--- src/rtl/k580vv55_arb_if.sv ---
// Requester and PPI-side signal bundle for the k580vv55 access arbiter.
// slave is the arbiter's view; master is the requester/PPI-model view.
interface k580vv55_arb_if;
    logic       cpu_req;
    logic       cpu_wr;
    logic [1:0] cpu_addr;
    logic [7:0] cpu_wdata;
    logic       cpu_ack;
    logic [7:0] cpu_rdata;

    logic       kbd_req;
    logic       kbd_wr;
    logic [1:0] kbd_addr;
    logic [7:0] kbd_wdata;
    logic       kbd_ack;
    logic [7:0] kbd_rdata;

    logic [1:0] ppi_addr;
    logic [7:0] ppi_idata;
    logic       ppi_we_n;
    logic [7:0] ppi_odata;
    logic       busy;
    logic       owner;

    modport slave (
        input  cpu_req, cpu_wr, cpu_addr, cpu_wdata,
        input  kbd_req, kbd_wr, kbd_addr, kbd_wdata,
        input  ppi_odata,
        output cpu_ack, cpu_rdata, kbd_ack, kbd_rdata,
        output ppi_addr, ppi_idata, ppi_we_n, busy, owner
    );

    modport master (
        output cpu_req, cpu_wr, cpu_addr, cpu_wdata,
        output kbd_req, kbd_wr, kbd_addr, kbd_wdata,
        output ppi_odata,
        input  cpu_ack, cpu_rdata, kbd_ack, kbd_rdata,
        input  ppi_addr, ppi_idata, ppi_we_n, busy, owner
    );
endinterface

--- src/rtl/k580vv55_arb.sv ---
// Two-way round-robin arbiter and access sequencer for the k580vv55 PPI:
// setup, multi-cycle active-low write strobe, hold, and timed read sampling.
module k580vv55_arb #(
    parameter int unsigned STROBE_LEN = 2,
    parameter int unsigned READ_WAIT  = 1
) (
    input  logic           clk,
    input  logic           reset_n,
    k580vv55_arb_if.slave  bus
);
    typedef enum logic [2:0] {
        IDLE, SETUP, STROBE, HOLD, RWAIT, DONE
    } state_t;

    localparam logic [3:0] STROBE_LOAD = 4'(STROBE_LEN - 1);
    localparam logic [3:0] READ_LOAD   = 4'(READ_WAIT - 1);

    state_t     state_q, state_d;
    logic [3:0] cnt_q, cnt_d;
    logic       wr_q, wr_d;
    logic [1:0] addr_q, addr_d;
    logic [7:0] idata_q, idata_d;
    logic       we_n_q, we_n_d;
    logic       cpu_ack_q, cpu_ack_d;
    logic       kbd_ack_q, kbd_ack_d;
    logic [7:0] cpu_rdata_q, cpu_rdata_d;
    logic [7:0] kbd_rdata_q, kbd_rdata_d;
    logic       busy_q, busy_d;
    logic       owner_q, owner_d;
    logic       grant_kbd;

    always_comb begin
        state_d     = state_q;
        cnt_d       = cnt_q;
        wr_d        = wr_q;
        addr_d      = addr_q;
        idata_d     = idata_q;
        owner_d     = owner_q;
        cpu_rdata_d = cpu_rdata_q;
        kbd_rdata_d = kbd_rdata_q;
        // On contention the requester that was not served last wins.
        grant_kbd   = bus.kbd_req & (~bus.cpu_req | ~owner_q);

        case (state_q)
            IDLE: begin
                if (bus.cpu_req | bus.kbd_req) begin
                    owner_d = grant_kbd;
                    wr_d    = grant_kbd ? bus.kbd_wr    : bus.cpu_wr;
                    addr_d  = grant_kbd ? bus.kbd_addr  : bus.cpu_addr;
                    idata_d = grant_kbd ? bus.kbd_wdata : bus.cpu_wdata;
                    state_d = SETUP;
                end
            end
            SETUP: begin
                if (wr_q) begin
                    state_d = STROBE;
                    cnt_d   = STROBE_LOAD;
                end else begin
                    state_d = RWAIT;
                    cnt_d   = READ_LOAD;
                end
            end
            STROBE: begin
                if (cnt_q == '0) state_d = HOLD;
                else             cnt_d   = cnt_q - 4'd1;
            end
            HOLD: state_d = DONE;
            RWAIT: begin
                if (cnt_q == '0) begin
                    state_d = DONE;
                    if (owner_q) kbd_rdata_d = bus.ppi_odata;
                    else         cpu_rdata_d = bus.ppi_odata;
                end else begin
                    cnt_d = cnt_q - 4'd1;
                end
            end
            DONE:    state_d = IDLE;
            default: state_d = IDLE;
        endcase

        // Strobe, busy and acks are decoded from the next state so they leave a flop.
        we_n_d    = (state_d != STROBE);
        busy_d    = (state_d != IDLE);
        cpu_ack_d = (state_d == DONE) & ~owner_q;
        kbd_ack_d = (state_d == DONE) &  owner_q;
    end

    always_ff @(posedge clk or negedge reset_n) begin
        if (!reset_n) begin
            state_q     <= IDLE;
            cnt_q       <= '0;
            wr_q        <= 1'b0;
            addr_q      <= '0;
            idata_q     <= '0;
            we_n_q      <= 1'b1;
            cpu_ack_q   <= 1'b0;
            kbd_ack_q   <= 1'b0;
            cpu_rdata_q <= '0;
            kbd_rdata_q <= '0;
            busy_q      <= 1'b0;
            owner_q     <= 1'b1;
        end else begin
            state_q     <= state_d;
            cnt_q       <= cnt_d;
            wr_q        <= wr_d;
            addr_q      <= addr_d;
            idata_q     <= idata_d;
            we_n_q      <= we_n_d;
            cpu_ack_q   <= cpu_ack_d;
            kbd_ack_q   <= kbd_ack_d;
            cpu_rdata_q <= cpu_rdata_d;
            kbd_rdata_q <= kbd_rdata_d;
            busy_q      <= busy_d;
            owner_q     <= owner_d;
        end
    end

    assign bus.ppi_addr  = addr_q;
    assign bus.ppi_idata = idata_q;
    assign bus.ppi_we_n  = we_n_q;
    assign bus.cpu_ack   = cpu_ack_q;
    assign bus.kbd_ack   = kbd_ack_q;
    assign bus.cpu_rdata = cpu_rdata_q;
    assign bus.kbd_rdata = kbd_rdata_q;
    assign bus.busy      = busy_q;
    assign bus.owner     = owner_q;
endmodule

--- src/flat_wrapper.sv ---
// flat-port wrapper written by rule: the top's interface ports become plain ports
module k580vv55_arb_flat 
#(
    parameter int unsigned STROBE_LEN = 2,
    parameter int unsigned READ_WAIT  = 1
)
  (clk, reset_n, bus_cpu_req, bus_cpu_wr, bus_cpu_addr, bus_cpu_wdata, bus_kbd_req, bus_kbd_wr, bus_kbd_addr, bus_kbd_wdata, bus_ppi_odata, bus_cpu_ack, bus_cpu_rdata, bus_kbd_ack, bus_kbd_rdata, bus_ppi_addr, bus_ppi_idata, bus_ppi_we_n, bus_busy, bus_owner);
  k580vv55_arb_if bus_i ();
  input  logic clk;
  input  logic reset_n;
  input wire logic [$bits(bus_i.cpu_req)-1:0] bus_cpu_req;
  input wire logic [$bits(bus_i.cpu_wr)-1:0] bus_cpu_wr;
  input wire logic [$bits(bus_i.cpu_addr)-1:0] bus_cpu_addr;
  input wire logic [$bits(bus_i.cpu_wdata)-1:0] bus_cpu_wdata;
  input wire logic [$bits(bus_i.kbd_req)-1:0] bus_kbd_req;
  input wire logic [$bits(bus_i.kbd_wr)-1:0] bus_kbd_wr;
  input wire logic [$bits(bus_i.kbd_addr)-1:0] bus_kbd_addr;
  input wire logic [$bits(bus_i.kbd_wdata)-1:0] bus_kbd_wdata;
  input wire logic [$bits(bus_i.ppi_odata)-1:0] bus_ppi_odata;
  output wire logic [$bits(bus_i.cpu_ack)-1:0] bus_cpu_ack;
  output wire logic [$bits(bus_i.cpu_rdata)-1:0] bus_cpu_rdata;
  output wire logic [$bits(bus_i.kbd_ack)-1:0] bus_kbd_ack;
  output wire logic [$bits(bus_i.kbd_rdata)-1:0] bus_kbd_rdata;
  output wire logic [$bits(bus_i.ppi_addr)-1:0] bus_ppi_addr;
  output wire logic [$bits(bus_i.ppi_idata)-1:0] bus_ppi_idata;
  output wire logic [$bits(bus_i.ppi_we_n)-1:0] bus_ppi_we_n;
  output wire logic [$bits(bus_i.busy)-1:0] bus_busy;
  output wire logic [$bits(bus_i.owner)-1:0] bus_owner;
  assign bus_i.cpu_req = bus_cpu_req;
  assign bus_i.cpu_wr = bus_cpu_wr;
  assign bus_i.cpu_addr = bus_cpu_addr;
  assign bus_i.cpu_wdata = bus_cpu_wdata;
  assign bus_i.kbd_req = bus_kbd_req;
  assign bus_i.kbd_wr = bus_kbd_wr;
  assign bus_i.kbd_addr = bus_kbd_addr;
  assign bus_i.kbd_wdata = bus_kbd_wdata;
  assign bus_i.ppi_odata = bus_ppi_odata;
  assign bus_cpu_ack = bus_i.cpu_ack;
  assign bus_cpu_rdata = bus_i.cpu_rdata;
  assign bus_kbd_ack = bus_i.kbd_ack;
  assign bus_kbd_rdata = bus_i.kbd_rdata;
  assign bus_ppi_addr = bus_i.ppi_addr;
  assign bus_ppi_idata = bus_i.ppi_idata;
  assign bus_ppi_we_n = bus_i.ppi_we_n;
  assign bus_busy = bus_i.busy;
  assign bus_owner = bus_i.owner;
  k580vv55_arb #(.STROBE_LEN(STROBE_LEN), .READ_WAIT(READ_WAIT)) u_core (.clk(clk), .reset_n(reset_n), .bus(bus_i));
endmodule
--- config.mk ---
export PLATFORM = ihp-sg13g2
export DESIGN_NAME = k580vv55_arb_flat
export DESIGN_NICKNAME = d
export VERILOG_FILES = /design/src/rtl/k580vv55_arb_if.sv /design/src/rtl/k580vv55_arb.sv /design/src/flat_wrapper.sv
export SDC_FILE = /design/constraint.sdc
export NUM_CORES = 1
export LEC_CHECK = 0
export BUFFER_PORTS_ARGS = -buffer_cell sg13g2_buf_2
export CORE_AREA = 25 25 116 119
export DETAILED_ROUTE_END_ITERATION = 10
export DIE_AREA = 0 0 141 144
export GPL_ROUTABILITY_DRIVEN = 1
export HOLD_SLACK_MARGIN = 0.02
export PLACE_DENSITY = 0.67
export SLEW_MARGIN = 15
export SYNTH_ARGS = -nofsm -noshare
export SYNTH_HDL_FRONTEND = slang
export SYNTH_SLANG_ARGS = --single-unit
--- constraint.sdc ---
create_clock -name clk -period 1.1 [get_ports clk]
set_clock_uncertainty 0.2 [all_clocks]
set_input_delay 0.055 -clock clk [delete_from_list [all_inputs] [get_ports clk]]
set_output_delay 0.055 -clock clk [all_outputs]
set_load 0.02 [all_outputs]
# Word level (Yosys, flattened, before mapping)
# Cells that the tools add are included.
word_totals:
  register_bits: 39
  in_bits: 34
  output_inout_bits: 31
op_classes:
  addsub: 1
  n_eq_ne: 7
  muxes: 11
  bitwise: 7
  reduce_logical: 9
ops:
  columns: ["op", "n"]
  rows:
  - ["$pmux 3 s5", 1]
  - ["$mux 3", 4]
  - ["$mux 8", 1]
  - ["$pmux 4 s2", 1]
  - ["$eq 3x2->1 const B", 2]
  - ["$eq 3x3->1 const B", 2]
  - ["$reduce_and 3->1", 2]
  - ["$logic_not 4->1", 1]
  - ["$mux 4", 1]
  - ["$reduce_and 2->1", 2]
  - ["$sub 4x1->4 const B", 1]
  - ["$and 1x1->1", 3]
  - ["$eq 3x1->1 const B", 1]
  - ["$logic_not 3->1", 1]
  - ["$ne 3x2->1 const B", 1]
  - ["$reduce_bool 3->1", 1]
  - ["$mux 1", 2]
  - ["$mux 2", 1]
  - ["$ne 2x2->1 const B", 1]
  - ["$not 1->1", 2]
  - ["$or 1x1->1", 2]
  - ["$reduce_bool 2->1", 1]
  - ["$reduce_or 2->1", 1]

# Depth between registers and ports, before layout
# Gate-level depths: netlist of run 1.
depth:
  ltp_word: 5
  mapped_depth: 6
  depth_no_buf: 4

# Least setup slack after synthesis of run 1
# No wires, ideal clock.
synth_timing:
  path_kind: "register to register"
  start: "register u_core.cnt_q[0]"
  end: "register u_core.kbd_rdata_q[0], in the netlist u_core.bus.kbd_rdata[0]"
  t_arrival_ns: 0.915
  t_required_ns: 0.781
  setup_slack_ns: -0.133
  stages_incl_launch_ff: 5
  path_buffers: 0
  synth_period_minus_slack_ns: 1.233
  cell_sequence: "dfrbpq_1 > nor4_2 > and3_2 > nand2_2 > mux2_1"
synth_via:
  elab_chain_cells: 2
synth_lines:
  columns: ["element", "line_no", "source"]
  rows:
  - ["start: declaration", "k580vv55_arb.sv:19", "logic [3:0] cnt_q, cnt_d;"]
  - ["start signal: assignment", "k580vv55_arb.sv:104", "cnt_q <= cnt_d;"]
  - ["$logic_not 4->1", "k580vv55_arb.sv:69", "if (cnt_q == '0) begin"]
  - ["$reduce_and 3->1 (no source line)", null, null]
  - ["end signal: assignment", "k580vv55_arb.sv:112", "kbd_rdata_q <= kbd_rdata_d;"]
  - ["end: declaration", "k580vv55_arb.sv:27", "logic [7:0] kbd_rdata_q, kbd_rdata_d;"]
# No other way between the ends.
# A chain may end at the register's enable or synchronous reset.

# Final worst setup path of run 1
layout_timing:
  start: "register u_core.cnt_q[2]"
  end: "register u_core.cpu_rdata_q[4], in the netlist u_core.bus.cpu_rdata[4]"
layout_via:
  elab_chain_cells: 2
layout_lines:
  columns: ["element", "line_no", "source"]
  rows:
  - ["$logic_not 4->1", "k580vv55_arb.sv:69", null]
  - ["$reduce_and 3->1 (no source line)", null, null]
  - ["end signal: assignment", "k580vv55_arb.sv:111", "cpu_rdata_q <= cpu_rdata_d;"]
  - ["end: declaration", "k580vv55_arb.sv:26", "logic [7:0] cpu_rdata_q, cpu_rdata_d;"]
# No other way between the ends.

==> impl_metrics.ini, run 1 <==
[sta]
tcrit_tclk_final_pct = 104.1
rsz_0062_raised_after_global_routing = true
hold_violations = 2
worst_slew_margin_rel_pct = 90.74
max_slew.worst_pin.slew_ns = 0.2323
setup_slack_ns = -0.04483
highest_attainable_clock_frequency_ghz = 0.8735
drv_fanout = 0
hold-worst-slack_ns = -0.07779
timing.final.setup_violations = 24
timing.setup.tns_ns = -0.6251
finalWorstPathRequiredPeriod_ns = 1.145
slew_viol_final = 0

[run_status]
result_of_the_run = finished with violations
failed_checks = hold timing, setup timing

[global_route]
grt_first_pass_wirelength_mm = 11.54
globalRouteTotalUtil_pct = 5.349
initial_antenna_violation_count = 0
grt.overflow.total = 0
largest_net_degree_at_the_start_of_global_routing = 9
number_of_global_route_vias_before_repair = 1663

[synthesis]
yosys_warnings = 1
post-synth-top-area-fraction_pct = 60.07
syn_nets = 178
sequential_share_of_the_synthesized_area_pct = 60.07
post_synth.cell_area_avg_um2 = 22.09
yosysTopAreaCell = sg13g2_dfrbpq_1
post_synth_inst_count = 144
post_synth_mux_area_share_pct = 21.68
main_combinational_cell_family_by_area_after_synthesis = multiplexers
synth_seq_cells = 39
syn-cell-area_mm2 = 0.003181
yosys.cell_types.count = 22
synth_top_cells_by_area = sg13g2_dfrbpq_1, sg13g2_mux2_1, sg13g2_nor2_1, sg13g2_o21ai_1, sg13g2_a21oi_1
synth_compound_area_share_pct = 5.872
area_fraction_in_and_or_nand_and_nor_cells_after_synthesis_pct = 9.299
post_synth_xor_area_fraction_pct = 0.4564

[finish]
num_antenna_cells = 0
fillers = 406
synthToLayoutAreaGrowth_pct = 50.83
area.sequential_mm2 = 0.001918
fin_cells = 285
multi_input_area_mm2 = 0.001203
post_route_cells_drive_above_1_share_pct = 34.39
num-nets-final = 315

[critical_path]
critical-path-slowest-cell = sg13g2_dfrbpq_2
path_buf_inv = 1
worstSetupStartpointType = register
critPathArrivalTime_ns = 1.05
worstPathRequired_ns = 1.01
worst_path_dominant_cell_family = simple AND/OR/NAND/NOR gates
path_class = reg2reg
timing.critical_path.cells = nor4_2 -> and3_2 -> nand2_2 -> buf_8 -> mux2_1
worstPathMaxFanout = 8
critical_path_sink_type = register
max_stage_delay_ns = 0.19

[cts]
numCtsBuffers = 9
clock_sinks = 39
clock_path_buffers = 2
clock-root-buffer = sg13g2_buf_4
clock_network_latency_to_the_later_pin_of_the_worst_skew_pair_ns = 0.23
hold_buffers = 33
clock_transition_at_the_registers_of_the_reported_paths_ns = 0.04
htree_num_levels = 3
tritoncts = done

[run]
max-cap-violations = 0

[routing]
drt_drc_violations_left = 0
dr.pass1.iters = 4
drt_iter0_drc = 73
avgRoutedWirePerCell_um = 26.50
routed-via-count = 1481
avgViaCountPerCell = 5.196
wl_mm = 7.552
final_ant_viol_nets = 0

[pwr]
total_power_mw = 5.939
ir_drop_uv = 8731
power_per_cell_area_mw_per_mm2 = 1238
leakagePower_nw = 256.5

[worst_hold_path]
hold_class = in2reg

[floorplan]
std_cell_rows = 24
die_h_um = 144
die_area_mm2 = 0.02030
io-pin-count = 65
die-width_um = 141
n_tap_cell = 0
core-area_mm2 = 0.008187
start_util_pct = 38.85

[placed_design]
dpl.cell_count = 235
dpl.hpwl_mm = 5.459
gp_congestion = 0.5525
port-buffer-count = 64
## kinds of logic after synthesis
kind of cell,after synthesis
xor gates and xnor gates,1
and+or+nand+nor,34
DFF,39
muxes,38
AOI/OAI and AO/OA,19
buffers and inverters,13
## cell type report
type / count / share of cell area, %
clock inverters: 1 / 0.1135
flip-flops and latches: 39 / 39.98
repair buffers: 132 / 30.52
multi-input cells: 92 / 25.08
clock buffers: 14 / 3.480
inverters: 7 / 0.8321
## where the power goes
part / total [mW] / internal [mW] / switching [mW]
clock network: 0.677 / 0.353 / 0.324
logic: 2.23 / 1.16 / 1.07
registers: 3.03 / 2.82 / 0.211
total: 5.94 / 4.33 / 1.61
## sequential cells by signal, summed over array words and instances, names as in the netlist
register / cells
u_core.bus.cpu_rdata: 8
u_core.bus.kbd_rdata: 8
u_core.bus.ppi_idata: 8
u_core.cnt_q: 4
u_core.state_q: 3
u_core.bus.ppi_addr: 2
u_core.bus.busy: 1
u_core.bus.cpu_ack: 1
u_core.bus.kbd_ack: 1
u_core.bus.owner: 1
u_core.bus.ppi_we_n: 1
u_core.wr_q: 1
## layer usage
| layer | GRT usage (%) | share of wire (%) | routed length (um) |
|---|---|---|---|
| Metal2 | 12.73 | 51 | 3867 |
| Metal3 | 9.005 | 48 | 3622 |
| Metal4 | 0 | 0.83 | 63 |
| Metal5 | 0 | 0 | 0 |
## Yosys cell counts
cell              n
sg13g2_a21oi_1    6
sg13g2_xor2_1     1
sg13g2_nor4_1     1
sg13g2_a22oi_1    3
sg13g2_nand2b_1   1
sg13g2_buf_2      1
sg13g2_nand2_1    5
sg13g2_nand3_1    2
sg13g2_buf_1      5
sg13g2_nor2_1    14
sg13g2_mux2_1    38
sg13g2_nor4_2     1
sg13g2_and3_2     1
sg13g2_nor2b_1    4
sg13g2_or2_1      1
sg13g2_dfrbpq_1  39
sg13g2_and2_1     2
sg13g2_nand2_2    2
sg13g2_a21o_1     1
sg13g2_o21ai_1    8
sg13g2_a221oi_1   1
sg13g2_inv_1      7
## worst reg2reg max path: stages (launching register included)
cell and delay [ns]:
sg13g2_dfrbpq_2 0.19, sg13g2_nor4_2 0.16, sg13g2_and3_2 0.19, sg13g2_nand2_2 0.06, sg13g2_buf_8 0.09, sg13g2_mux2_1 0.14
## through the flow
| step | utilization (%) | setup WS (ns) | cell area (um^2) |
|---|---|---|---|
| 5_1_grt | 58.60 | -0.08967 | 4797 |
| 4_1_cts | 57.89 | -0.04348 | 4739 |
| 6_report | 58.60 | -0.04483 | 4797 |
| 3_5_place_dp | 49.11 | -0.04246 | 4021 |
| 3_3_place_gp | 49.11 | -0.01513 | 4021 |
| 2_1_floorplan | - | -0.1148 | 3195 |
## path summary, 6_finish.rpt
check	start	to	slack, ns	cells after the start
max	u_core.cnt_q[2]	u_core.bus.cpu_rdata[4]	-0.04	5
min	bus_kbd_req	u_core.bus.busy	-0.08	4
max reg2reg	u_core.cnt_q[2]	u_core.bus.cpu_rdata[4]	-0.04	5
min reg2reg	u_core.bus.cpu_rdata[6]	u_core.bus.cpu_rdata[6]	0.12	1
max in group asynchronous	reset_n	u_core.cnt_q[3]	0.17	3
min in group asynchronous	reset_n	u_core.bus.ppi_idata[2]	0.30	3
## cells in the final DEF, fill, tap and decap left out, drive strengths merged, types with 2 or more instances in the layout
master,instances
nand3,2
nor4,2
buf,114
nor2b,4
nand2,7
nor2,14
inv,8
o21ai,8
and2,2
mux2,38
a22oi,3
a21oi,6
dfrbpq,39
dlygate4sd3,32
## what timing repair did
| action | in CTS | in global routing |
|---|---|---|
| hold endpoints to repair | 34 | 2 |
| setup endpoints to repair | 27 | 36 |
| pin swaps | 1 | 6 |
| resized for setup | 0 | 14 |
| setup buffers | 1 | 2 |
No activity file was read; power rests on OpenSTA's default activity.
==> inputs of run 2 (changes only) <==
==> constraint.sdc (replaced) <==
create_clock -name clk -period 1.1 [get_ports clk]
set_clock_uncertainty 0.2 [all_clocks]
set_input_delay 0.055 -clock clk [delete_from_list [all_inputs] [get_ports clk]]
set_output_delay 0.055 -clock clk [all_outputs]
set_load 0.01 [all_outputs]
==> impl_metrics.ini, run 2 (synthesis gave the netlist of run 1 again) <==
[sta]
hold-worst-slack_ns = -0.07779
highest_attainable_clock_frequency_ghz = 0.8703
slew_viol_final = 0
timing.final.setup_violations = 24
hold_violations = 2
tcrit_tclk_final_pct = 104.5
rsz_0062_raised_after_global_routing = true
finalWorstPathRequiredPeriod_ns = 1.149
worst_slew_margin_rel_pct = 90.75
drv_fanout = 0
setup_slack_ns = -0.04899
max_slew.worst_pin.slew_ns = 0.2320
timing.setup.tns_ns = -0.7197

[finish]
post_route_cells_drive_above_1_share_pct = 34.04
multi_input_area_mm2 = 0.001203
num_antenna_cells = 0
fin_cells = 285
synthToLayoutAreaGrowth_pct = 50.77
fillers = 407
finish.instance_area_mm2 = 0.004795
num-nets-final = 315
layout.cells.most_common_list = sg13g2_buf_2, sg13g2_mux2_1, sg13g2_dfrbpq_1, sg13g2_dlygate4sd3_1, sg13g2_buf_1
area.sequential_mm2 = 0.001918
utilization_pct = 58.58
mostFrequentLayoutCell = sg13g2_buf_2

[critical_path]
critical-path-slowest-cell = sg13g2_dfrbpq_2
worstSetupStartpointType = register
critPathArrivalTime_ns = 1.06
path_class = reg2reg
critical_path_sink_type = register
worstPathRequired_ns = 1.01
worst_path_dominant_cell_family = simple AND/OR/NAND/NOR gates
timing.critical_path.cells = nor4_2 -> and3_2 -> nand2_2 -> buf_8 -> mux2_1
path_buf_inv = 1
max_stage_delay_ns = 0.19
worstPathMaxFanout = 8

[floorplan]
io-pin-count = 65
die-width_um = 141
n_tap_cell = 0
start_util_pct = 38.85
std_cell_rows = 24
die_h_um = 144
core-area_mm2 = 0.008187
die_area_mm2 = 0.02030

[cts]
clock_sinks = 39
htree_num_levels = 3
clock_transition_at_the_registers_of_the_reported_paths_ns = 0.04
clock_path_buffers = 2
hold_buffers = 33
tritoncts = done
clock-root-buffer = sg13g2_buf_4
numCtsBuffers = 9
clock_network_latency_to_the_later_pin_of_the_worst_skew_pair_ns = 0.23

[routing]
metal4_length_um = 55
routed-wl-metal3_mm = 3.629
dr.pass1.iters = 4
avgRoutedWirePerCell_um = 26.52
routed-via-count = 1487
drt_drc_violations_left = 0
avgViaCountPerCell = 5.218
drt_iter0_drc = 76
routedLengthmetal2_mm = 3.872
final_ant_viol_nets = 0
wl_mm = 7.557

[pwr]
ir_drop_uv = 8725
power_per_cell_area_mw_per_mm2 = 1196
leakagePower_nw = 256.4

[global_route]
grt.overflow.total = 0
globalRouteTotalUtil_pct = 5.349
number_of_global_route_vias_before_repair = 1663
largest_net_degree_at_the_start_of_global_routing = 9
initial_antenna_violation_count = 0
grt_first_pass_wirelength_mm = 11.54

[placed_design]
gp_congestion = 0.5525
dpl.cell_count = 235
port-buffer-count = 64
dpl.hpwl_mm = 5.459
detailedPlace.worstSlack_ns = -0.04246
dpl_cell_area_mm2 = 0.004021

[run_status]
failed_checks = hold timing, setup timing
result_of_the_run = finished with violations

[run]
max-cap-violations = 0

[worst_hold_path]
hold_class = in2reg
[run 2: cell types whose count changed in the layout (fill, tap and decap cells not counted)]
cell / delta
sg13g2_buf_1: +1
sg13g2_buf_2: -1
[run 2: timing repair]
action | in CTS | in global routing
resized for setup | 0 | 13
pin swaps | 1 | 6
setup buffers | 1 | 2
hold endpoints to repair | 34 | 2
endpoints found under the setup margin | 27 | 36
[run 2: final timing paths]
check	from	to	slack, ns	depth (start not counted)
worst min-delay path	bus_kbd_req	u_core.bus.busy	-0.08	4
min in group asynchronous	reset_n	u_core.bus.ppi_idata[2]	0.30	3
worst max-delay path	u_core.cnt_q[2]	u_core.bus.cpu_rdata[4]	-0.05	5
max in group asynchronous	reset_n	u_core.cnt_q[3]	0.17	3
worst min register to register	u_core.bus.cpu_rdata[6]	u_core.bus.cpu_rdata[6]	0.12	1
worst max register to register	u_core.cnt_q[2]	u_core.bus.cpu_rdata[4]	-0.05	5
[run 2: stage by stage]
stage          hold WS (ns)  power, mW
2_1_floorplan      -0.04799      4.043
3_3_place_gp        0.05721      4.896
3_5_place_dp        0.05684      4.920
4_1_cts             0.03181      5.668
5_1_grt            -0.07555      6.082
6_report           -0.07779      5.736
[run 2: power by group]
group,internal [mW],switching (mW)
sequential,2.82,0.211
combinational,1.15,0.879
clock,0.353,0.324
total,4.32,1.41
[run 2: area by class of cell]
type	instances	share of cell area, %
inverter	7	0.8324
timing repair buffer	132	30.50
multi-input combinational	92	25.09
sequential	39	39.99
clock buffer	14	3.481
clock inverter	1	0.1135
[run 2: worst reg2reg max path, stage by stage, from the launching register on]
cell	delay (ns)
sg13g2_dfrbpq_2	0.19
sg13g2_nor4_2	0.16
sg13g2_and3_2	0.19
sg13g2_nand2_2	0.06
sg13g2_buf_8	0.09
sg13g2_mux2_1	0.14
[run 2: routing by layer]
metal	vias to the layer above	part of all wire, %	global-route usage (%)
Metal5	-	0	0
Metal4	0	0.73	0
Metal3	16	48	9.005
Metal2	662	51	12.73
Metal1	809	-	-
==> inputs of run 3 (changes only) <==
--- a/config.mk
+++ b/config.mk
@@ -12,6 +12,7 @@
 export GPL_ROUTABILITY_DRIVEN = 1
 export HOLD_SLACK_MARGIN = 0.02
 export PLACE_DENSITY = 0.67
+export SKIP_CTS_REPAIR_TIMING = 1
 export SLEW_MARGIN = 15
 export SYNTH_ARGS = -nofsm -noshare
 export SYNTH_HDL_FRONTEND = slang
==> impl_metrics.ini, run 3 (synthesis gave the netlist of run 1 again) <==
[global_route]
number_of_global_route_vias_before_repair = 1542
largest_net_degree_at_the_start_of_global_routing = 9
globalRouteTotalUtil_pct = 4.719
grt.overflow.total = 0
grt_first_pass_wirelength_mm = 10.13
initial_antenna_violation_count = 0

[cts]
clock_sinks = 39
clock_network_latency_to_the_later_pin_of_the_worst_skew_pair_ns = 0.23
clock-root-buffer = sg13g2_buf_4
numCtsBuffers = 9
tritoncts = done
clock_path_buffers = 2
htree_num_levels = 3
clock_transition_at_the_registers_of_the_reported_paths_ns = 0.04

[floorplan]
core-area_mm2 = 0.008187
die_area_mm2 = 0.02030
std_cell_rows = 24
n_tap_cell = 0
start_util_pct = 38.85
io-pin-count = 65
die-width_um = 141
die_h_um = 144

[routing]
metal4_length_um = 109
route.top_layer_used = Metal4
routed-via-count = 1521
routed-wl-metal3_mm = 3.655
wl_mm = 7.536
drt_drc_violations_left = 0
dr.pass1.iters = 4
final_ant_viol_nets = 0
routedLengthmetal2_mm = 3.771
avgRoutedWirePerCell_um = 26.44
drt_iter0_drc = 86
avgViaCountPerCell = 5.337

[finish]
synthToLayoutAreaGrowth_pct = 50.94
post_route_cells_drive_above_1_share_pct = 34.04
mostFrequentLayoutCell = sg13g2_buf_2
layout.cells.most_common_list = sg13g2_buf_2, sg13g2_mux2_1, sg13g2_dfrbpq_1, sg13g2_dlygate4sd3_1, sg13g2_buf_1
num-nets-final = 315
num_antenna_cells = 0

[critical_path]
r2r_end = u_core.bus.cpu_rdata[7]
worstSetupStartpointType = register
worst_r2r_path_depth = 5
cp-startpoint = u_core.cnt_q[2]
r2r-start = u_core.cnt_q[2]
critPathArrivalTime_ns = 1.05
regToRegSetupSlack_ns = -0.04
critical_path_sink_type = register
path_class = reg2reg
worstPathRequired_ns = 1.01
worstPathMaxFanout = 8
crit_path_end = u_core.bus.cpu_rdata[7]

[pwr]
leakagePower_nw = 255.7
power_per_cell_area_mw_per_mm2 = 1195
ir_drop_uv = 9043
total_power_mw = 5.737

[placed_design]
port-buffer-count = 64
gp_congestion = 0.5525
dpl.hpwl_mm = 5.459
detailedPlace.worstSlack_ns = -0.04246

[run_status]
failed_checks = hold timing, setup timing
result_of_the_run = finished with violations

[sta]
finalWorstPathRequiredPeriod_ns = 1.144
slew_viol_final = 0
worst_slew_margin_rel_pct = 90.81
setup_slack_ns = -0.04394
timing.final.setup_violations = 24
drv_fanout = 0
rsz_0062_raised_after_global_routing = true
tcrit_tclk_final_pct = 104.0
hold_violations = 1
max_slew.worst_pin.slew_ns = 0.2305
hold-worst-slack_ns = -0.07902
highest_attainable_clock_frequency_ghz = 0.8742

[worst_hold_path]
hold_class = in2reg
worst_hold_path.num_cells = 4

[run]
max-cap-violations = 0
==> run 3: cell count changes in the layout (fill, tap and decap cells not counted) <==
cell	previous run	this run
sg13g2_buf_4	10	11
sg13g2_buf_2	69	68
==> run 3: metrics by stage <==
| stage | area, um^2 | hold slack (ns) | util (%) | instances | TNS (ns) |
|---|---|---|---|---|---|
| floorplan | 3195 | -0.04799 | - | 144 | -1.850 |
| global placement | 4021 | 0.05721 | 49.11 | 235 | -0.1139 |
| detailed placement | 4021 | 0.05684 | 49.11 | 235 | -0.5807 |
| CTS | 4193 | -0.1870 | 51.22 | 250 | -0.9839 |
| global route | 4801 | -0.08929 | 58.64 | 285 | -1.879 |
| finish | 4801 | -0.07902 | 58.64 | 285 | -0.8277 |
==> run 3: where the power goes <==
group          total (mW)  internal [mW]  switching (mW)
Clock               0.672          0.353           0.319
Combinational        2.04           1.16           0.879
Sequential           3.03           2.82           0.209
==> run 3: how the worst min path moves through the flow <==
stage	end	startpoint
floorplan	u_core.bus.busy	reset_n
global placement	u_core.bus.kbd_rdata[4]	bus_ppi_odata[4]
detailed placement	u_core.bus.cpu_rdata[6]	bus_ppi_odata[6]
CTS	u_core.bus.cpu_rdata[6]	bus_ppi_odata[6]
global route	u_core.bus.busy	bus_cpu_req
finish	u_core.bus.busy	bus_cpu_req
==> run 3: cell type report <==
class / count / area, um^2
Timing Repair Buffer: 132 / 1468
Clock inverter: 1 / 5.443
Clock buffer: 14 / 166.9
Sequential cell: 39 / 1918
Inverter: 7 / 39.92
Multi-Input combinational cell: 92 / 1203
Fill cell: 412 / 3386
==> run 3: critical path, stage by stage (launching register included) <==
cell and delay (ns):
sg13g2_dfrbpq_2 0.19, sg13g2_nor4_2 0.16, sg13g2_and3_2 0.19, sg13g2_nand2_2 0.06, sg13g2_buf_8 0.09, sg13g2_mux2_1 0.13
==> run 3: routing by layer <==
layer / up-vias / track usage (%)
Metal3: 23 / 8.549
Metal5: - / 0
Metal4: 0 / 0
Metal1: 810 / -
Metal2: 688 / 10.47
